==> src/rtl/multi_input_conditioner.sv <==
// multi_input_conditioner: per-channel synchroniser, debounce filter and
// edge detector for noisy board inputs. Each channel also keeps sticky rise
// and fall event flags with a per-channel clear. A single registered interrupt
// reports any pending flag.
module multi_input_conditioner #(
    parameter int CHANNELS     = 4,
    parameter int SYNC_STAGES  = 2,
    parameter int WAITTIME     = 3,
    parameter int COUNTERWIDTH = 3
) (
    input  logic                clk,
    input  logic                reset,
    input  logic [CHANNELS-1:0] noisysignal,
    input  logic [CHANNELS-1:0] clear_events,
    output logic [CHANNELS-1:0] conditioned,
    output logic [CHANNELS-1:0] positiveedge,
    output logic [CHANNELS-1:0] negativeedge,
    output logic [CHANNELS-1:0] rise_event,
    output logic [CHANNELS-1:0] fall_event,
    output logic                irq
);

    // Terminal count: a new level is accepted on its WAITTIME-th consecutive differing cycle.
    localparam logic [COUNTERWIDTH-1:0] CNT_LAST = COUNTERWIDTH'(WAITTIME - 1);
    localparam logic [COUNTERWIDTH-1:0] CNT_ONE  = COUNTERWIDTH'(1);

    logic [CHANNELS-1:0]     sync_r     [SYNC_STAGES];
    logic [COUNTERWIDTH-1:0] cnt_r      [CHANNELS];
    logic [COUNTERWIDTH-1:0] cnt_next_s [CHANNELS];
    logic [CHANNELS-1:0]     stable_s;
    logic [CHANNELS-1:0]     differ_s;
    logic [CHANNELS-1:0]     accept_s;
    logic [CHANNELS-1:0]     rise_s;
    logic [CHANNELS-1:0]     fall_s;

    // Debounce decision per channel: count consecutive cycles the synchronised level disagrees with the accepted one.
    always_comb begin
        stable_s = sync_r[SYNC_STAGES-1];
        differ_s = stable_s ^ conditioned;
        accept_s = '0;
        for (int i = 0; i < CHANNELS; i++) begin
            cnt_next_s[i] = '0;
            if (differ_s[i]) begin
                if (cnt_r[i] == CNT_LAST) begin
                    accept_s[i]   = 1'b1;
                    cnt_next_s[i] = '0;
                end else begin
                    cnt_next_s[i] = cnt_r[i] + CNT_ONE;
                end
            end else begin
                cnt_next_s[i] = '0;
            end
        end
        rise_s = accept_s & stable_s;
        fall_s = accept_s & ~stable_s;
    end

    // Synchroniser chains: stage 0 captures the raw pins, later stages shift the value along.
    always_ff @(posedge clk) begin
        if (reset) begin
            for (int k = 0; k < SYNC_STAGES; k++) begin
                sync_r[k] <= '0;
            end
        end else begin
            sync_r[0] <= noisysignal;
            for (int k = 1; k < SYNC_STAGES; k++) begin
                sync_r[k] <= sync_r[k-1];
            end
        end
    end

    // Debounce counters; reset discards any partial count.
    always_ff @(posedge clk) begin
        if (reset) begin
            for (int i = 0; i < CHANNELS; i++) begin
                cnt_r[i] <= '0;
            end
        end else begin
            for (int i = 0; i < CHANNELS; i++) begin
                cnt_r[i] <= cnt_next_s[i];
            end
        end
    end

    // Accepted level and one-cycle edge pulses, updated on the same edge the new level is accepted.
    always_ff @(posedge clk) begin
        if (reset) begin
            conditioned  <= '0;
            positiveedge <= '0;
            negativeedge <= '0;
        end else begin
            conditioned  <= conditioned ^ accept_s;
            positiveedge <= rise_s;
            negativeedge <= fall_s;
        end
    end

    // Sticky event flags (a set on the clearing cycle wins) and the interrupt, one cycle behind the flags.
    always_ff @(posedge clk) begin
        if (reset) begin
            rise_event <= '0;
            fall_event <= '0;
            irq        <= 1'b0;
        end else begin
            rise_event <= (rise_event & ~clear_events) | rise_s;
            fall_event <= (fall_event & ~clear_events) | fall_s;
            irq        <= |(rise_event | fall_event);
        end
    end

endmodule

==> config.mk <==
export PLATFORM = asap7
export DESIGN_NAME = multi_input_conditioner
export DESIGN_NICKNAME = d
export VERILOG_FILES = /design/src/rtl/multi_input_conditioner.sv
export SDC_FILE = /design/constraint.sdc
export NUM_CORES = 1
export LEC_CHECK = 0
export BUFFER_PORTS_ARGS = -buffer_cell BUFx4_ASAP7_75t_R
export CAP_MARGIN = 10
export CORE_ASPECT_RATIO = 1.4
export CORE_MARGIN = 1.2
export CORE_UTILIZATION = 59
export CORNER = BC
export CTS_BUF_LIST = BUFx4_ASAP7_75t_R BUFx8_ASAP7_75t_R BUFx16f_ASAP7_75t_R
export CTS_CLUSTER_DIAMETER = 40
export DETAILED_ROUTE_END_ITERATION = 8
export PLACE_DENSITY_LB_ADDON = 0.2
export SKIP_LAST_GASP = 1
export SLEW_MARGIN = 20
export SYNTH_ARGS = -nofsm -noshare
export SYNTH_HDL_FRONTEND = slang
export SYNTH_SLANG_ARGS = --single-unit
==> constraint.sdc <==
# times in ps, capacitances in fF
create_clock -name clk -period 350 [get_ports clk]
set_input_delay 70 -clock clk [delete_from_list [all_inputs] [get_ports clk]]
set_output_delay 70 -clock clk [all_outputs]
set_load 5 [all_outputs]
==> flow_summary.yaml, run 1 <==
timing:
  finalSetupTns_ps: 0
  timing_hold_violations_final: 0
  slew_headroom: 0.8600
  highest_clock_rate_mhz: 5082
  final-setup-viol-count: 0
  max_slew.worst_pin.slew_ps: 44.79
  rsz_0062_raised_after_global_routing: "no"
  post-route-period-util: 0.5622
  timing_max_transition_violations_final: 0
  period_needed_ps: 196.8
  finalClockSkew_ps: 2.494
synth:
  synth_area_per_cell_um2: 0.1363
  ys_types: 16
  synth_top_area_share: 0.5190
  count_of_warnings_emitted_by_yosys: 1
  post-synth-top-area-cell: "DFFHQNx1_ASAP7_75t_R"
  synth.net_count: 179
  synthesis.instances: 169
  mappedNetlistArea_um2: 23.04
  netlist_top_cells_area: "DFFHQNx1_ASAP7_75t_R (52%), INVx1_ASAP7_75t_R (7.8%), AND3x1_ASAP7_75t_R (7.6%)"
  number_of_synthesized_register_bits: 41
  share_of_the_yosys_chip_area_belonging_to_registers: 0.5190
pwr:
  vdd.ir_drop.worst_mv: 5.175
  p_leak_nw: 18.58
  power_density_nw_per_um2: 11290
hold_path:
  hold_class: "reg -> reg"
routing:
  drt-m2-wl_um: 117
  detail_route_antenna_nets: 0
  drt_first_pass_iters: 3
  vias: 1465
  drtIter0Drc: 25
  avgViaCountPerCell: 5.723
  drt-wirelength-per-cell_um: 1.363
  detailroute.wirelength.m3_um: 195
  routed-wl-m4_um: 22
  totalWireLength_um: 349
  drc_violations_left: 0
global_route:
  grt_pass1_vias: 1495
  grt-ovfl-total: 0
  gr-usage-all-layers: 0.06211
  grt_pass1_wl_um: 603
  pin_count_of_the_biggest_net_entering_global_routing: 30
finish:
  count_of_antenna_diodes_in_the_layout: 0
  finish.instance_area_um2: 27.89
  most-common-layout-cells: "INVx1_ASAP7_75t_R (41), DFFHQNx1_ASAP7_75t_R (41), BUFx4_ASAP7_75t_R (35), AND3x1_ASAP7_75t_R (20), AND2x2_ASAP7_75t_R (16)"
  register_area_um2: 11.96
  num-nets-final: 213
  multiInputGateArea_um2: 8.529
  drive_above_1_share: 0.4118
  fillCellCount: 161
  area_growth_syn_to_layout_pct: 21.08
clock_network:
  cts.sinks: 41
  ctsLongestPathBuffers: 2
  cts_tree: "built"
  cts-buffers-inserted: 5
  insertion_delay_ps: 42
  h-tree-depth: 2
  ctsHoldBuffers: 0
  cts_root_buf: "BUFx4_ASAP7_75t_R"
  cts_resized: 0
  post_cts.repair.setup_buffers: 0
  path_clk_slew_ps: 19
critical_path:
  endpoint_kind: "output port"
  critical_path_required_ps: 280
  timing.critical_path.from_type: "flop"
  timing.critical_path.slowest_cell_delay_ps: 45
  cpMaxStageDelayCell: "DFFHQNx1_ASAP7_75t_R"
  critPathArrivalTime_ps: 127
  cp.buffers_inverters: 2
  largest_delay_share_family_worst_path: "flip-flops"
  crit_path_cell_trace: "INVx1, BUFx4"
  worstPathMaxFanout: 3
  crit_type: "reg -> out"
die:
  design.die.area_um2: 75.22
  die-width_um: 7.681
  core_um2: 36.77
  ioPinCount: 31
  initial_core_utilization: 0.6265
  std_cell_rows: 26
  die_height_um: 9.793
run_status:
  run_status: "completed"
placed_design:
  place.gp.congestion: 0.4984
  number_of_buffers_added_on_ports: 30
  hpwl_um: 277
  place_area_um2: 26.94
flow_run:
  drv_cap: 0
## power by group
group	total [mW]	switching [mW]	internal (mW)
clock	0.121	0.0591	0.0617
combinational	0.0143	0.00631	0.00796
sequential	0.180	0.00192	0.178
## cells in the mapped netlist
library cell,number
BUFx12f_ASAP7_75t_R,2
NOR2x1_ASAP7_75t_R,4
AO21x1_ASAP7_75t_R,4
OA211x2_ASAP7_75t_R,8
AO32x2_ASAP7_75t_R,8
XOR2x2_ASAP7_75t_R,4
INVx1_ASAP7_75t_R,41
INVx4_ASAP7_75t_R,1
DFFHQNx1_ASAP7_75t_R,41
BUFx6f_ASAP7_75t_R,1
AND3x1_ASAP7_75t_R,20
AND2x4_ASAP7_75t_R,4
OR4x1_ASAP7_75t_R,6
OA21x2_ASAP7_75t_R,5
OR3x1_ASAP7_75t_R,4
AND2x2_ASAP7_75t_R,16
## kinds of logic (layout without fill, tap and decap cells)
family,after synthesis,count (layout),share of synthesized area
AOI/OAI and AO/OA,25,25,0.1234
xor gates and xnor gates,4,4,0.02785
buffers and inverters,45,80,0.1108
DFF,41,41,0.5190
and+or+nand+nor,54,54,0.2190
## final cells by class
type | instances | share of cell area
well taps | 52 | 0.05436
repair buffers | 30 | 0.1098
clock buffers | 6 | 0.02980
multi-input cells | 83 | 0.3058
inverters | 42 | 0.06743
clock inverters | 2 | 0.004182
flip-flops and latches | 41 | 0.4286
## worst reg2reg max path: cells and delay by family (launching register included)
| family | cells | stage delay (ps) |
|---|---|---|
| compound gates | 1 | 25 |
| simple gates | 1 | 27 |
| buf+inv | 1 | 18 |
| flops | 1 | 48 |
## state kept, by name, indices dropped and copies added (netlist names)
signal,cells
rise_event,4
cnt_r,12
negativeedge,4
fall_event,4
irq,1
conditioned,4
positiveedge,4
sync_r,8
## metrics by stage
stage	power [mW]	cells	hold WS, ps	utilization	setup slack (ps)
6_report	0.3148	256	33.51	0.7585	153.2
2_1_floorplan	0.1983	169	32.41	-	208.4
3_3_place_gp	0.2003	248	33.33	0.7328	180.3
4_1_cts	0.3165	256	33.64	0.7585	153.8
3_5_place_dp	0.2006	248	33.50	0.7328	176.8
5_1_grt	0.3218	256	34.72	0.7585	150.3
## routing by layer
layer  GRT usage  part of all wire  up-vias
M3        0.1335              0.56       59
M2        0.1133              0.34      768
M4       0.02377             0.063       24
M6             0                 0        0
M1             -                 -      614
M7             0                 0        -
M5       0.02991             0.037        0
## worst paths after layout
check	slack, ps	depth (start not counted)	from	endpoint
max	153	2	conditioned[1]$_SDFF_PP0_	conditioned[1]
min	34	1	sync_r[0][0]$_SDFF_PP0_	sync_r[0][4]$_SDFF_PP0_
max reg2reg	225	3	cnt_r[2][1]$_SDFF_PP0_	fall_event[2]$_SDFF_PP0_
min reg2reg	34	1	sync_r[0][0]$_SDFF_PP0_	sync_r[0][4]$_SDFF_PP0_
Power figures use the tool's default switching activity.
==> inputs of run 2 (changes only) <==
- ABC_AREA: default -> 1
- CORE_UTILIZATION: 59 -> 50
- clock period: 350 -> 160 ps (I/O delays scaled with it)
==> run 2 against run 1 <==
  * Clock skew shrank 0.057 ps
  * Clock power grew 69%
  * Sequential cell count is the same
  * Die area grew 20%
  * Non-clock buffer count grew 4
  * Total power grew 100%
  * First-iteration DRC count shrank 96%
  * Final cell count grew 5.9%
  * Register-to-register slack lost 200 ps
  * Synthesized cell count grew 2.4%
  * Largest power group unchanged
==> flow_summary.yaml, run 2 <==
run_status:
  run_status: "completed"
synth:
  synth.net_count: 183
  post-synth-top-area-cell: "DFFHQNx1_ASAP7_75t_R"
  synth_area_per_cell_um2: 0.1439
  yosysMostFrequentCell: "DFFHQNx1_ASAP7_75t_R"
  synthesis.instances: 173
  count_of_warnings_emitted_by_yosys: 1
  synth_common_cells: "DFFHQNx1_ASAP7_75t_R (41), INVx1_ASAP7_75t_R (33), AND2x2_ASAP7_75t_R (16), AND3x1_ASAP7_75t_R (16), NOR2x1_ASAP7_75t_R (16)"
  number_of_synthesized_register_bits: 41
  synth_top_area_share: 0.4801
  mappedNetlistArea_um2: 24.90
  async_flop_share: 0
  yosys_most_used_dff: "DFFHQNx1_ASAP7_75t_R"
  share_of_the_yosys_chip_area_belonging_to_registers: 0.4801
  ys_types: 17
  netlist_top_cells_area: "DFFHQNx1_ASAP7_75t_R (48%), INVx1_ASAP7_75t_R (5.8%), AND2x2_ASAP7_75t_R (5.6%)"
critical_path:
  crit_path_cell_trace: "INVx1, BUFx4"
  critPathArrivalTime_ps: 121
  critical_path_required_ps: 128
  endpoint_kind: "output port"
  timing.critical_path.from_type: "flop"
  worstPathMaxFanout: 3
  cpMaxStageDelayCell: "DFFHQNx1_ASAP7_75t_R"
  timing.critical_path.slowest_cell_delay_ps: 40
  crit_type: "reg -> out"
finish:
  register_area_um2: 11.96
  fillCellCount: 259
  layout.cells.most_common: "DFFHQNx1_ASAP7_75t_R"
  finish.utilization: 0.6278
  reg.largest.list: "cnt_r x12, sync_r x8"
  drive_above_1_share: 0.4123
  largest_register_ff_count: 12
  num-nets-final: 221
  largest-register: "cnt_r"
  multiInputGateArea_um2: 10.53
  most-common-layout-cells: "DFFHQNx1_ASAP7_75t_R (41), BUFx4_ASAP7_75t_R (35), INVx1_ASAP7_75t_R (32)"
  count_of_antenna_diodes_in_the_layout: 0
  area_growth_syn_to_layout_pct: 20.20
timing:
  final-setup-viol-count: 0
  finalSetupTns_ps: 0
  rsz_0062_raised_after_global_routing: "no"
  timing_hold_violations_final: 0
  finalClockSkew_ps: 2.437
  post-route-period-util: 0.9581
  period_needed_ps: 153.3
  slew_headroom: 0.8443
  hold-worst-slack_ps: 5.858
  timing_max_transition_violations_final: 0
  max_slew.worst_pin.slew_ps: 49.81
  highest_clock_rate_mhz: 6523
die:
  ioPinCount: 31
  initial_core_utilization: 0.5223
  die-width_um: 8.364
  die_height_um: 10.75
  std_cell_rows: 30
  core_um2: 47.68
  design.die.area_um2: 89.91
clock_network:
  cts_root_buf: "BUFx4_ASAP7_75t_R"
  insertion_delay_ps: 41
  path_clk_slew_ps: 18
  h-tree-depth: 2
  cts-buffers-inserted: 5
  ctsLongestPathBuffers: 2
  cts_tree: "built"
  ctsHoldBuffers: 0
  cts.sinks: 41
global_route:
  gr-usage-all-layers: 0.05052
  grt_pass1_wl_um: 571
  pin_count_of_the_biggest_net_entering_global_routing: 29
  grt-ovfl-total: 0
  grt_pass1_vias: 1442
hold_path:
  hold_class: "in -> reg"
pwr:
  power_density_nw_per_um2: 21210
  p_leak_nw: 19.20
  vdd.ir_drop.worst_mv: 9.346
routing:
  drt-wirelength-per-cell_um: 1.196
  drt-m2-wl_um: 109
  drc_violations_left: 0
  vias: 1360
  avgViaCountPerCell: 5.018
  detail_route_antenna_nets: 0
  routed-wl-m4_um: 18
  detailroute.wirelength.m3_um: 179
  drt_first_pass_iters: 2
  totalWireLength_um: 324
  drtIter0Drc: 1
flow_run:
  drv_cap: 0
placed_design:
  hpwl_um: 259.9
  place.gp.congestion: 0.4857
  number_of_buffers_added_on_ports: 30
[run 2: cell types whose count changed after synthesis, moves of 5 or more]
cell	previous run	this run
AO21x2_ASAP7_75t_R	0	8
AO32x2_ASAP7_75t_R	8	0
INVx1_ASAP7_75t_R	41	33
NOR2x1_ASAP7_75t_R	4	16
NOR3x1_ASAP7_75t_R	0	8
OA211x2_ASAP7_75t_R	8	0
OA21x2_ASAP7_75t_R	5	0
OR4x1_ASAP7_75t_R	6	0
[run 2: through the flow]
stage / setup WS, ps / cell area (µm²) / cells / total power [mW]
2_1_floorplan: 31.45 / 24.90 / 173 / 0.4419
3_3_place_gp: 28.62 / 28.93 / 260 / 0.4440
3_5_place_dp: 23.52 / 28.93 / 260 / 0.4446
4_1_cts: 4.679 / 29.92 / 271 / 0.6365
5_1_grt: 1.739 / 29.93 / 271 / 0.6488
6_report: 6.698 / 29.93 / 271 / 0.6348
[run 2: where the power goes]
part / internal (mW) / total (mW) / switching, mW
registers: 0.389 / 0.394 / 0.00477
logic: 0.0175 / 0.0364 / 0.0189
clock network: 0.0806 / 0.204 / 0.124
total: 0.487 / 0.635 / 0.147
[run 2: metal layers]
| layer | vias up | GRT usage | part of all wire |
|---|---|---|---|
| M3 | 49 | 0.1156 | 0.55 |
| M6 | 0 | 0 | 0 |
| M4 | 27 | 0.02478 | 0.056 |
| M1 | 597 | - | - |
| M2 | 687 | 0.08344 | 0.34 |
| M7 | - | 0 | 0 |
| M5 | 0 | 0.02105 | 0.052 |
[run 2: cells by family after synthesis]
family,Yosys count,synth area share
and+or+nand+nor,70,0.2892
DFF,41,0.4801
buffers and inverters,37,0.09719
AOI/OAI and AO/OA,13,0.05621
xor gates and xnor gates,12,0.07728
[run 2: repair_timing]
action                                  in CTS  in global routing
pin swaps                                    0                  0
setup buffers                                4                  0
endpoints found under the setup margin       4                  1
resized for setup                            0                  1
[run 2: final timing paths]
path | slack [ps] | start | end | cells past startpoint
setup / recovery | 7 | conditioned[0]$_SDFF_PP0_ | conditioned[0] | 2
hold / removal | 6 | noisysignal[2] | sync_r[0][2]$_SDFF_PP0_ | 2
setup reg to reg | 29 | cnt_r[0][0]$_SDFF_PP0_ | conditioned[0]$_SDFF_PP0_ | 4
hold reg to reg | 33 | sync_r[0][2]$_SDFF_PP0_ | sync_r[0][6]$_SDFF_PP0_ | 1
[run 2: cell type report]
type	instances	area share
inverter	34	0.05504
clock inverter	2	0.004384
multi-input combinational	95	0.3517
clock buffer	5	0.01705
tap	60	0.05845
timing repair buffer	34	0.1140
sequential	41	0.3994
[run 2: critical path: cells and delay by family, from the launching register on]
kind	cells	cell delay [ps]
buffers and inverters	2	39
flip-flops	1	40
